`src/rtl/frame_pkg.sv`:
```
// Frame constants and state encoding shared by the UART frame transmitter and the
// receive-side parser.
package frame_pkg;

    localparam logic [7:0] HEADER = 8'h52;
    localparam logic [7:0] LENGTH = 8'h0D;
    localparam logic [7:0] TAIL   = 8'h9A;

    localparam int PAYLOAD_BYTES = 8;
    localparam int FRAME_BYTES   = 13;

    typedef enum logic [2:0] {
        ST_IDLE,
        ST_HDR,
        ST_LEN,
        ST_CMD,
        ST_DATA,
        ST_CHK,
        ST_TAIL
    } frame_state_t;

endpackage

```
`src/rtl/frame_serializer.sv`:
```
// Byte serializer for one 13-byte frame: walks HDR..TAIL on valid/ready handshakes
// and accumulates the running sum used to build the check byte.
module frame_serializer
    import frame_pkg::*;
(
    input  logic        clk,
    input  logic        rst,
    input  logic        start,
    input  logic [7:0]  cmd,
    input  logic [63:0] data,
    output logic [7:0]  tx_data,
    output logic        tx_valid,
    input  logic        tx_ready,
    output logic        busy,
    output logic        frame_end
);

    localparam logic [2:0] LAST_IDX = 3'(PAYLOAD_BYTES - 1);

    frame_state_t state, state_next;
    logic [7:0]   sum, sum_next;
    logic [7:0]   tx_data_next;
    logic [2:0]   cnt, cnt_next;
    logic         xfer;

    function automatic logic [7:0] payload_byte(input logic [63:0] d, input logic [2:0] k);
        int lsb;
        lsb = 8 * (PAYLOAD_BYTES - 1 - int'(k));
        return d[lsb +: 8];
    endfunction

    // Check byte makes the 8-bit sum of the whole frame, tail included, equal 0xFF.
    function automatic logic [7:0] check_byte(input logic [7:0] s);
        return 8'hFF - (s + TAIL);
    endfunction

    assign tx_valid = (state != ST_IDLE);
    assign busy     = tx_valid;
    assign xfer     = tx_valid && tx_ready;

    always_ff @(posedge clk) begin
        if (rst) begin
            state   <= ST_IDLE;
            tx_data <= 8'h00;
            sum     <= 8'h00;
            cnt     <= 3'd0;
        end else begin
            state   <= state_next;
            tx_data <= tx_data_next;
            sum     <= sum_next;
            cnt     <= cnt_next;
        end
    end

    always_comb begin
        state_next   = state;
        tx_data_next = tx_data;
        sum_next     = sum;
        cnt_next     = cnt;
        frame_end    = 1'b0;
        if (xfer) begin
            sum_next = sum + tx_data;
        end
        case (state)
            ST_IDLE: begin
                if (start) begin
                    state_next   = ST_HDR;
                    tx_data_next = HEADER;
                    sum_next     = 8'h00;
                end
            end
            ST_HDR: begin
                if (xfer) begin
                    state_next   = ST_LEN;
                    tx_data_next = LENGTH;
                end
            end
            ST_LEN: begin
                if (xfer) begin
                    state_next   = ST_CMD;
                    tx_data_next = cmd;
                end
            end
            ST_CMD: begin
                if (xfer) begin
                    state_next   = ST_DATA;
                    cnt_next     = 3'd0;
                    tx_data_next = payload_byte(data, 3'd0);
                end
            end
            ST_DATA: begin
                if (xfer) begin
                    cnt_next = cnt + 3'd1;
                    if (cnt == LAST_IDX) begin
                        state_next   = ST_CHK;
                        tx_data_next = check_byte(sum_next);
                    end else begin
                        tx_data_next = payload_byte(data, cnt + 3'd1);
                    end
                end
            end
            ST_CHK: begin
                if (xfer) begin
                    state_next   = ST_TAIL;
                    tx_data_next = TAIL;
                end
            end
            ST_TAIL: begin
                if (xfer) begin
                    state_next = ST_IDLE;
                    frame_end  = 1'b1;
                end
            end
            default: begin
                state_next = ST_IDLE;
            end
        endcase
    end

endmodule

```
`src/rtl/frame_tx_arbiter.sv`:
```
// Two-requester arbiter in front of the frame serializer; round-robin on ties, or
// REQ0 fixed priority when FRAME_ARB_FIXED_PRIO_EN is defined.
module frame_tx_arbiter
    import frame_pkg::*;
(
    input  logic        clk,
    input  logic        rst,
    input  logic [1:0]  req,
    input  logic [7:0]  cmd0,
    input  logic [63:0] data0,
    input  logic [7:0]  cmd1,
    input  logic [63:0] data1,
    output logic [1:0]  gnt,
    output logic [7:0]  tx_data,
    output logic        tx_valid,
    input  logic        tx_ready,
    output logic        busy,
    output logic        done,
    output logic        done_id
);

    logic        last;
    logic        winner;
    logic        start;
    logic        frame_end;
    logic [7:0]  cmd_lat;
    logic [63:0] data_lat;

    always_comb begin
        winner = 1'b0;
`ifdef FRAME_ARB_FIXED_PRIO_EN
        winner = ~req[0];
`else
        if (req == 2'b11) begin
            winner = ~last;
        end else begin
            winner = req[1];
        end
`endif
    end

    // Requests are only looked at while the serializer is idle.
    assign start = !busy && (req != 2'b00);

    always_ff @(posedge clk) begin
        if (rst) begin
            gnt     <= 2'b00;
            last    <= 1'b1;
            done    <= 1'b0;
            done_id <= 1'b0;
        end else begin
            gnt  <= 2'b00;
            done <= frame_end;
            if (start) begin
                gnt  <= winner ? 2'b10 : 2'b01;
                last <= winner;
            end
            if (frame_end) begin
                done_id <= last;
            end
        end
    end

    always_ff @(posedge clk) begin
        if (start) begin
            cmd_lat  <= winner ? cmd1 : cmd0;
            data_lat <= winner ? data1 : data0;
        end
    end

    frame_serializer u_serializer (
        .clk       (clk),
        .rst       (rst),
        .start     (start),
        .cmd       (cmd_lat),
        .data      (data_lat),
        .tx_data   (tx_data),
        .tx_valid  (tx_valid),
        .tx_ready  (tx_ready),
        .busy      (busy),
        .frame_end (frame_end)
    );

endmodule

```
`config.mk`:
```
export PLATFORM = ihp-sg13g2
export DESIGN_NAME = frame_tx_arbiter
export DESIGN_NICKNAME = d
export VERILOG_FILES = /design/src/rtl/frame_pkg.sv /design/src/rtl/frame_serializer.sv /design/src/rtl/frame_tx_arbiter.sv
export SDC_FILE = /design/constraint.sdc
export NUM_CORES = 1
export LEC_CHECK = 0
export BUFFER_PORTS_ARGS = -buffer_cell sg13g2_buf_2
export CAP_MARGIN = 20
export CORE_MARGIN = 20
export CORE_UTILIZATION = 39
export CTS_CLUSTER_DIAMETER = 80
export DETAILED_ROUTE_END_ITERATION = 12
export PLACE_DENSITY = 0.64
export SYNTH_ARGS = -nofsm -noshare
export SYNTH_HDL_FRONTEND = slang
export SYNTH_HIERARCHICAL = 1
export SYNTH_SLANG_ARGS = --single-unit
export TNS_END_PERCENT = 5
```
`constraint.sdc`:
```
create_clock -name clk -period 2.9 [get_ports clk]
set_clock_uncertainty 0.15 [all_clocks]
set_input_delay 0.29 -clock clk [delete_from_list [all_inputs] [get_ports clk]]
set_output_delay 0.29 -clock clk [all_outputs]
set_load 0.01 [all_outputs]
```
`ihp-sg13g2_excerpts/config.mk`:
```
# Some lines of ihp-sg13g2/config.mk
# A value set with ?= is a default, which the design's own settings replace.
export DONT_USE_CELLS += \
sg13g2_lgcp_1 \
sg13g2_sighold \
sg13g2_slgcp_1 \
sg13g2_dfrbp_2
export IO_PLACER_V ?= Metal2
export IO_PLACER_H ?= Metal3
export CORE_MARGIN ?= 17.5
export PLACE_DENSITY ?= 0.65
export MIN_ROUTING_LAYER    ?= Metal2
export MAX_ROUTING_LAYER    ?= Metal5
```
`ihp-sg13g2_excerpts/tech.lef`:
```
# Some lines of ihp-sg13g2/lef/sg13g2_tech.lef
LAYER Metal1
  TYPE ROUTING ;
  DIRECTION HORIZONTAL ;
  PITCH 0.42 ;
  WIDTH 0.16 ;
END Metal1
LAYER Metal2
  TYPE ROUTING ;
  DIRECTION VERTICAL ;
  PITCH 0.48 ;
  WIDTH 0.20 ;
END Metal2
LAYER Metal3
  TYPE ROUTING ;
  DIRECTION HORIZONTAL ;
  PITCH 0.42 ;
  WIDTH 0.20 ;
END Metal3
LAYER Metal4
  TYPE ROUTING ;
  DIRECTION VERTICAL ;
  PITCH 0.48 ;
  WIDTH 0.20 ;
END Metal4
LAYER Metal5
  TYPE ROUTING ;
  DIRECTION HORIZONTAL ;
  PITCH 0.42 ;
  WIDTH 0.20 ;
END Metal5
# Some lines of ihp-sg13g2/lef/sg13g2_stdcell.lef
SITE CoreSite
  CLASS CORE ;
  SIZE 0.48 BY 3.78 ;
END CoreSite
```
`ihp-sg13g2_excerpts/setRC.tcl`:
```
# Some lines of ihp-sg13g2/setRC.tcl
# kohm/um and pF/um, for estimates until the routed wires are extracted.
set_layer_rc -layer Metal2 -resistance 2.53519E-03 -capacitance 1.69121E-04
set_layer_rc -layer Metal3 -resistance 1.54329E-03 -capacitance 1.82832E-04
set_layer_rc -layer Metal4 -resistance 6.31424E-04 -capacitance 1.66454E-04
set_layer_rc -layer Metal5 -resistance 6.84051E-04 -capacitance 8.57431E-05
set_wire_rc -signal -resistance 2.07259E-03 -capacitance 1.73072E-04
set_wire_rc -clock -resistance 2.48603E-03 -capacitance 1.44812E-04
```
`ihp-sg13g2_excerpts/cells.lib`:
```
/* Excerpt of the cell library that the flow read, with its values unchanged. Cells: for some kinds
   of gate, the type with the most instances after synthesis. Some cells of the worst setup path
   after layout are included. Delay tables are given for some arcs of that path, cut to the rows and
   columns near its slews and loads. Everything else is left out. */
/* ihp-sg13g2/lib/sg13g2_stdcell_typ_1p20V_25C.lib */
library (sg13g2_stdcell_typ_1p20V_25C) {
  delay_model : table_lookup;
  capacitive_load_unit (1,pf);
  leakage_power_unit : "1pW";
  time_unit : "1ns";
  voltage_unit : "1V";
  input_threshold_pct_fall : 50;
  input_threshold_pct_rise : 50;
  nom_temperature : 25;
  nom_voltage : 1.2;
  output_threshold_pct_fall : 50;
  output_threshold_pct_rise : 50;
  slew_lower_threshold_pct_fall : 20;
  slew_lower_threshold_pct_rise : 20;
  slew_upper_threshold_pct_fall : 80;
  slew_upper_threshold_pct_rise : 80;
  operating_conditions (sg13g2_stdcell_typ_1p20V_25C) {
    process : 1;
    temperature : 25;
    voltage : 1.2;
  }
  lu_table_template (TIMING_DELAY_7x7ds1) {
    variable_1 : input_net_transition;
    variable_2 : total_output_net_capacitance;
  }
  cell (sg13g2_a22oi_1) {
    area : 10.8486;
    cell_leakage_power : 138.865;
    pin (Y) {
      direction : "output";
      function : "!((A1*A2)+(B1*B2))";
    }
    pin (A1) {
      direction : "input";
      capacitance : 0.00310361;
    }
    pin (A2) {
      direction : "input";
      capacitance : 0.00309569;
    }
    pin (B1) {
      direction : "input";
      capacitance : 0.00303787;
    }
    pin (B2) {
      direction : "input";
      capacitance : 0.00301539;
    }
  }
  cell (sg13g2_and2_1) {
    area : 9.072;
    cell_leakage_power : 137.61;
    pin (X) {
      direction : "output";
      function : "(A*B)";
      timing () {
        related_pin : "B";
        timing_sense : positive_unate;
        timing_type : combinational;
        cell_fall (TIMING_DELAY_7x7ds1) {
          index_1 ("0.0966, 0.174, 0.3294, 0.6408");
          index_2 ("0.001, 0.0234");
          values ( \
            "0.0973659, 0.155017", \
            "0.120862, 0.179861", \
            "0.154212, 0.216689", \
            "0.199945, 0.269128" \
          );
        }
      }
    }
    pin (A) {
      direction : "input";
      capacitance : 0.00254256;
    }
    pin (B) {
      direction : "input";
      capacitance : 0.00253612;
    }
  }
  cell (sg13g2_buf_1) {
    area : 7.2576;
    pin (X) {
      direction : "output";
      function : "A";
      timing () {
        related_pin : "A";
        timing_sense : positive_unate;
        timing_type : combinational;
        cell_rise (TIMING_DELAY_7x7ds1) {
          index_1 ("0.0186, 0.0966, 0.174");
          index_2 ("0.0234, 0.039, 0.0648");
          values ( \
            "0.115315, 0.158891, 0.230819", \
            "0.149228, 0.192875, 0.26469", \
            "0.170779, 0.214343, 0.286279" \
          );
        }
      }
    }
    pin (A) {
      direction : "input";
      capacitance : 0.00226339;
    }
  }
  cell (sg13g2_dfrbpq_1) {
    area : 48.9888;
    cell_leakage_power : 510.516;
    pin (Q) {
      direction : "output";
      function : "IQ";
    }
    pin (CLK) {
      direction : "input";
      capacitance : 0.00276968;
    }
    pin (D) {
      direction : "input";
      capacitance : 0.00141962;
    }
    pin (RESET_B) {
      direction : "input";
      capacitance : 0.00508666;
    }
    ff (IQ,IQN) {
      clear : "RESET_B'";
      clocked_on : "CLK";
      next_state : "D";
    }
  }
  cell (sg13g2_inv_1) {
    area : 5.4432;
    cell_leakage_power : 63.0032;
    pin (Y) {
      direction : "output";
      function : "!(A)";
    }
    pin (A) {
      direction : "input";
      capacitance : 0.00286745;
    }
  }
  cell (sg13g2_nor2_1) {
    area : 7.2576;
    pin (Y) {
      direction : "output";
      function : "!(A+B)";
      timing () {
        related_pin : "A";
        timing_sense : negative_unate;
        timing_type : combinational;
        cell_fall (TIMING_DELAY_7x7ds1) {
          index_1 ("0.0966, 0.174");
          index_2 ("0.001, 0.0234");
          values ( \
            "0.0514367, 0.123247", \
            "0.0665129, 0.158645" \
          );
        }
      }
    }
    pin (A) {
      direction : "input";
      capacitance : 0.00304068;
    }
    pin (B) {
      direction : "input";
      capacitance : 0.00291906;
    }
  }
  cell (sg13g2_o21ai_1) {
    area : 9.072;
    cell_leakage_power : 126.64;
    pin (Y) {
      direction : "output";
      function : "!((A1+A2)*B1)";
    }
    pin (A1) {
      direction : "input";
      capacitance : 0.00337155;
    }
    pin (A2) {
      direction : "input";
      capacitance : 0.0033406;
    }
    pin (B1) {
      direction : "input";
      capacitance : 0.00320963;
    }
  }
  cell (sg13g2_xnor2_1) {
    area : 14.5152;
    pin (Y) {
      direction : "output";
      function : "!(A^B)";
      timing () {
        related_pin : "B";
        timing_sense : non_unate;
        timing_type : combinational;
        cell_rise (TIMING_DELAY_7x7ds1) {
          index_1 ("0.0186, 0.0966");
          index_2 ("0.001, 0.0234");
          values ( \
            "0.04714, 0.18021", \
            "0.0754391, 0.216223" \
          );
        }
      }
    }
    pin (A) {
      direction : "input";
      capacitance : 0.00562179;
    }
    pin (B) {
      direction : "input";
      capacitance : 0.00508831;
    }
  }
}
```
### Word level (Yosys, flattened, before mapping)

Cells that the tools add are included.

| storage, ports and cells | value |
|---|---|
| flip-flop bits (word level) | 99 |
| input port bits | 149 |
| word-level logic and storage cells | 74 |

| cells by class | value |
|---|---|
| add/subtract/negate cells | 5 |
| equal/unequal tests | 16 |
| shift-type cells | 1 |
| mux-type cells | 28 |
| bitwise gates (word level) | 2 |
| reductions and logical operators | 12 |

Operator list:

| cell | number |
|---|---|
| $mux W8 | 11 |
| $mux W64 | 1 |
| $shiftx A64 B32 Y8 | 1 |
| $pmux W8 S6 | 1 |
| $mux W3 | 9 |
| $pmux W3 S7 | 1 |
| $ne A2 B1 Y1 const B | 7 |
| $eq A3 B3 Y1 const B | 4 |
| $add A8 B8 Y8 | 1 |
| $add A8 B8 Y8 const B | 1 |
| $reduce_and A8 Y1 | 1 |
| $sub A8 B8 Y8 const A | 1 |
| $reduce_and A7 Y1 | 1 |
| $eq A3 B2 Y1 const B | 2 |
| $pmux W3 S2 | 1 |
| $reduce_bool A6 Y1 | 1 |
| $reduce_bool A2 Y1 | 2 |
| $sub A3 B3 Y4 const A | 1 |
| $add A3 B1 Y3 const B | 1 |
| $eq A3 B1 Y1 const B | 1 |
| $logic_not A3 Y1 | 1 |
| $mux W1 | 3 |
| $reduce_and A3 Y1 | 1 |
| $reduce_bool A3 Y1 | 1 |
| other kinds (7) | 9 |

### Logic depth before layout (Yosys ltp)

| logic depth | value |
|---|---|
| depth in word-level cells | 8 |
| gate-level depth with buffers | 17 |
| gate-level depth less buffers | 12 |

### By module

Netlist, hierarchy kept.

Modules (own cells, without submodules):

| module | times used | cells each | area an instance (sq um) |
|---|---|---|---|
| frame_tx_arbiter | 1 | 522 | 8670.1 |
| frame_serializer | 1 | 325 | 3978.3 |

### Worst setup path after synthesis

Ideal clock, no wire load.

| path | value |
|---|---|
| path kind | register to register |
| start point | reg u_serializer.state[0] |
| end point | reg u_serializer.tx_data[7] |
| library setup time | 0.121 ns |
| data arrival time | 1.774 ns |
| path slack | 0.855 ns |
| cell stages (with the launch flop) | 17 |
| buffers on the path | 5 |
| period minus slack after synthesis | 2.045 ns |
| cell sequence | dfrbpq_1 -> buf_2 -> nor3_1 -> inv_1 -> buf_2 -> inv_1 -> nand2_2 -> buf_8 -> buf_4 -> inv_1 -> a22oi_1 -> o21ai_1 -> buf_1 -> inv_1 -> a221oi_1 -> a21oi_1 -> or3_1 |

RTL lines:

| what | RTL line | RTL |
|---|---|---|
| start, declared | frame_serializer.sv:20 | `frame_state_t state, state_next;` |
| start signal, assigned | frame_serializer.sv:48 | `state <= state_next;` |
| $reduce_bool A3 Y1 | frame_serializer.sv:37 | `assign tx_valid = (state != ST_IDLE);` |
| via busy | frame_tx_arbiter.sv:17 | `output logic busy,` |
| $logic_not A1 Y1 | frame_tx_arbiter.sv:43 | `assign start = !busy && (req != 2'b00);` |
| $logic_and A1 B1 Y1 | frame_tx_arbiter.sv:43 |  |
| via start | frame_tx_arbiter.sv:24 | `logic start;` |
| $ne A2 B2 Y1 (no line) | -- |  |
| $reduce_and A7 Y1 (no line) | -- |  |
| end signal, assigned | frame_serializer.sv:49 | `tx_data <= tx_data_next;` |
| end, declared | frame_serializer.sv:11 | `output logic [7:0] tx_data,` |

The timed path passes the listed nets, and every way through them passes these cells. The select of a mux whose other input is x is not followed.
A chain may end at the register's enable or synchronous reset.

### Worst setup path in the final report

| path | value |
|---|---|
| start point | reg u_serializer.state[1] |
| end point | reg u_serializer.tx_data[7] |

| between the ends | value |
|---|---|
| longest elaborated chain between the ends | 8 |

RTL lines:

| what | RTL line | RTL |
|---|---|---|
| $reduce_bool A3 Y1 | frame_serializer.sv:37 |  |
| $logic_and A1 B1 Y1 | frame_serializer.sv:39 | `assign xfer = tx_valid && tx_ready;` |
| $mux W8 | frame_serializer.sv:61 | `if (xfer) begin` |
| $add A8 B8 Y8 | frame_serializer.sv:34 | `return 8'hFF - (s + TAIL);` |
| $sub A8 B8 Y8 | frame_serializer.sv:34 |  |
| $mux W8 | frame_serializer.sv:94 | `if (cnt == LAST_IDX) begin` |
| $mux W8 | frame_serializer.sv:92 | `if (xfer) begin` |
| $pmux W8 S6 | frame_serializer.sv:64 | `case (state)` |

Several ways; a longest one is shown, not always the timed one. The select of a mux whose other input is x is not followed.

### Use of the excerpt's cells after synthesis

Instances and area:

| cell type | number | area (sq um) |
|---|---|---|
| o21ai_1 | 115 | 1043.3 |
| dfrbpq_1 | 99 | 4849.9 |
| inv_1 | 98 | 533.4 |
| a22oi_1 | 89 | 965.5 |
| and2_1 | 88 | 798.3 |
| nor2_1 | 33 | 239.5 |
| buf_1 | 20 | 145.2 |
| xnor2_1 | 7 | 101.6 |
| other types (31) | 298 | 3971.7 |
| total | 847 | 12648.4 |

### Slew, load and delay along the final worst setup path

With extracted wires. A load is pins plus wire; the timer also models wire resistance, so a delay can differ from the table's value at that load.

| start of the path | value |
|---|---|
| path kind | register to register |
| launch clock arrival | 0.3006 ns |

Arcs:

| cell type | arc | transitions | wire delay to the input (ns) | input transition (ns) | fanout | load (pF) | arc delay (ns) |
|---|---|---|---|---|---|---|---|
| dfrbpq_1 | CLK to Q | rise to fall | 0.0000 | 0.0307 | 8 | 0.0308 | 0.2312 |
| nor3_1 | B to Y | fall to rise | 0.0001 | 0.0997 | 4 | 0.0216 | 0.2837 |
| nand2b_2 | A_N to Y | rise to rise | 0.0004 | 0.2976 | 3 | 0.0131 | 0.1838 |
| buf_1 | A to X | rise to rise | 0.0001 | 0.0524 | 7 | 0.0300 | 0.1480 |
| nor2_1 | A to Y | rise to fall | 0.0006 | 0.1279 | 1 | 0.0059 | 0.0751 |
| xnor2_1 | B to Y | fall to rise | 0.0000 | 0.0480 | 4 | 0.0187 | 0.1654 |
| a21o_1 | B1 to X | rise to rise | 0.0001 | 0.1808 | 3 | 0.0134 | 0.1483 |
| nand4_1 | D to Y | rise to fall | 0.0001 | 0.0684 | 4 | 0.0191 | 0.2451 |
| and2_1 | B to X | fall to fall | 0.0003 | 0.2497 | 1 | 0.0043 | 0.1462 |
| a221oi_1 | B2 to Y | fall to rise | 0.0000 | 0.0314 | 1 | 0.0043 | 0.1418 |
| or3_1 | B to X | rise to rise | 0.0000 | 0.1220 | 1 | 0.0017 | 0.1114 |

| at the end point | value |
|---|---|
| data arrival time | 2.1823 ns |
| required time | 2.9374 ns |
| path slack | 0.7551 ns |

==> results.toml <==
[routing]
dr_total_vias = 6966
ant_nets = 0
drt-wirelength-per-cell_um = 26.16
drt_first_pass_iters = 5
wirelength_um = 31210
drt-initial-drc-count = 453
avgViaCountPerCell = 5.839
drc_errors = 0

[placed_design]
dpl.hpwl_um = 25920
io_buffer_count = 162
globalplace.congestion = 0.5690

[worst_setup_path]
endpoint_kind = "register"
cp.arrival_ns = 2.18
worst-path-max-fanout = 8
worstSetupPathType = "register to register"
cp.required_ns = 2.94
critical_path.startpoint_type = "register"

[yosys]
yosysMostFrequentCell = "o21ai_1"
ys_warn_count = 4
synth_ff_type = "dfrbpq_1"
synth_common_cells = "o21ai_1, dfrbpq_1, inv_1"
synth_seq_area_share_pct = 38.34
syn_area_sq_um = 12650
synth_area_leaders = "dfrbpq_1, a221oi_1, o21ai_1"
synth_top_cell_area_share_pct = 38.34
ys_ff_latch = 99
synth.distinct_cells = 39
synth.avg_cell_area_sq_um = 14.94
synth_top_area_cell = "dfrbpq_1"
postSynthCellCount = 847

[sta]
clock.fmax_mhz = 466.2
drv_fanout = 1
slew_violations = 0
setup_viol = 0
finalHoldViolations = 0
period_share_pct = 73.96
tns_ns = 0
tightest_slew_ns = 0.3273
slew_headroom_pct = 86.95
min_period_ns = 2.145
rsz0062_at_grt = "false"

[cts]
cts-hold-fix-buffers = 18
cts_setup_buffers = 0
cts_tree = "built"
cts_max_path_buffers = 2
cts-root-buf = "buf_8"
numCtsBuffers = 17
cts_resized = 0
cts-htree-levels = 4
clk_latency_ns = 0.30
cts.sinks = 99
clk_pin_slew_ns = 0.03

[power_and_ir_drop]
leakagePower_nw = 1051
powerDensity_nw_per_um2 = 310.8
ir_worst_vdd_uv = 13450
power_mw = 4.841

[layout]
area_growth_pct = 23.12
antennaDiodeCount = 0
regArea_sq_um = 4850
fin_nets = 1331
fillCellCount = 1918
drive_gt1_share_pct = 15.59
multi_input_area_sq_um = 5893

[floorplan]
die-area_sq_um = 48450
nWellTaps = 0
die_x_um = 220.1
row_count = 46
core_sq_um = 31210
start_util_pct = 40.53
ios = 163
die_y_um = 220.1

[worst_hold_path]
hold_class = "primary input to register"

[global_routing]
track_usage_pct = 8.647
antenna_found_initial = 0
grt_max_degree = 17
grt_pass1_wl_um = 47880
grt.overflow.total = 0
grt_pass1_vias = 7252

[outcome]
status = "finished, violations left"
violations = "fanout limit"

[flow_run]
drv_cap = 0
logic make-up (layout without fill, tap and decap cells):
| logic type | count (synthesis) | count (layout) | share of synthesized area, % |
|---|---|---|---|
| other | 2 | 99 | 0.1148 |
| buffers and inverters | 185 | 434 | 14.98 |
| flip-flops | 99 | 99 | 38.34 |
| multiplexers | 8 | 8 | 1.779 |
| AND/OR/NAND/NOR | 217 | 217 | 15.33 |
| AO/OA/AOI/OAI | 325 | 325 | 28.19 |
| XOR/XNOR | 11 | 11 | 1.262 |
flip-flops by register name, summed over array words and instances, names as in the netlist:
| name | count |
|---|---|
| last | 1 |
| u_serializer/state | 3 |
| gnt | 2 |
| cmd_lat | 8 |
| data_lat | 64 |
| done | 1 |
| u_serializer/sum | 8 |
| done_id | 1 |
| u_serializer/tx_data | 8 |
| u_serializer/cnt | 3 |
per-layer routing:
layer	vias to the layer above	wire length, um	global-route usage [%]
Metal1	3705	-	-
Metal4	0	868	0.04577
Metal2	3090	16130	21.15
Metal5	-	0	0
Metal3	171	14210	14.15
critical path, stage by stage, from the launching register on:
cell      delay, ns
dfrbpq_1       0.23
nor3_1         0.28
nand2b_2       0.18
buf_1          0.15
nor2_1         0.08
xnor2_1        0.17
a21o_1         0.15
nand4_1        0.25
and2_1         0.15
a221oi_1       0.14
or3_1          0.11
stage by stage:
| step | cells | instance area [sq um] | setup slack [ns] | utilization, % | hold slack, ns |
|---|---|---|---|---|---|
| after global placement | 1137 | 14330 | 0.8755 | 45.91 | 0.1367 |
| after detailed placement | 1137 | 14330 | 0.7962 | 45.91 | 0.1390 |
| final | 1193 | 15580 | 0.7551 | 49.90 | 0.02028 |
| after CTS | 1185 | 15450 | 0.7743 | 49.48 | 0.0000008327 |
| after global routing | 1193 | 15580 | 0.5432 | 49.90 | 0.003258 |
| after floorplan | 944 | 13360 | 0.8550 | - | 0.1217 |
area by class of cell:
cell class	count	area share (%)
inverters	100	3.588
flip-flops and latches	99	31.14
multi-input cells	561	37.83
tie cells	99	4.613
repair buffers	304	17.57
clock inverters	13	0.4543
clock buffers	17	4.811
where the power goes:
part | internal, mW | switching [mW] | total (mW)
Combinational | 0.453 | 0.606 | 1.06
Sequential | 2.34 | 0.176 | 2.52
Clock | 0.839 | 0.424 | 1.26
Total | 3.63 | 1.21 | 4.84
final timing paths:
| check | startpoint | cells past startpoint | slack [ns] | endpoint |
|---|---|---|---|---|
| worst min-delay path | data0[16] | 3 | 0.02 | data_lat[16] |
| worst min register to register | data_lat[47] | 2 | 0.15 | data_lat[47] |
| worst max-delay path | u_serializer/state[1] | 10 | 0.76 | u_serializer/tx_data[7] |
| worst max register to register | u_serializer/state[1] | 10 | 0.76 | u_serializer/tx_data[7] |
cells in the final DEF, fill, tap and decap left out, types with 5 or more instances in the layout:
| master | synthesis | final |
|---|---|---|
| buf_2 | 19 | 162 |
| buf_1 | 20 | 116 |
| o21ai_1 | 115 | 115 |
| inv_1 | 98 | 111 |
| dfrbpq_1 | 99 | 99 |
| tiehi | 2 | 99 |
| a22oi_1 | 89 | 89 |
| and2_1 | 88 | 88 |
| a221oi_1 | 81 | 81 |
| a21oi_1 | 35 | 35 |
| nor2_1 | 33 | 33 |
| nand2_1 | 28 | 28 |
| dlygate4sd3_1 | 0 | 26 |
| nor2b_1 | 17 | 17 |
| buf_16 | 9 | 16 |
| nand3_1 | 11 | 11 |
| nor3_1 | 8 | 8 |
| nand2b_1 | 7 | 7 |
| xnor2_1 | 7 | 7 |
| a21o_1 | 5 | 5 |
No activity file was read; power rests on OpenSTA's default activity.
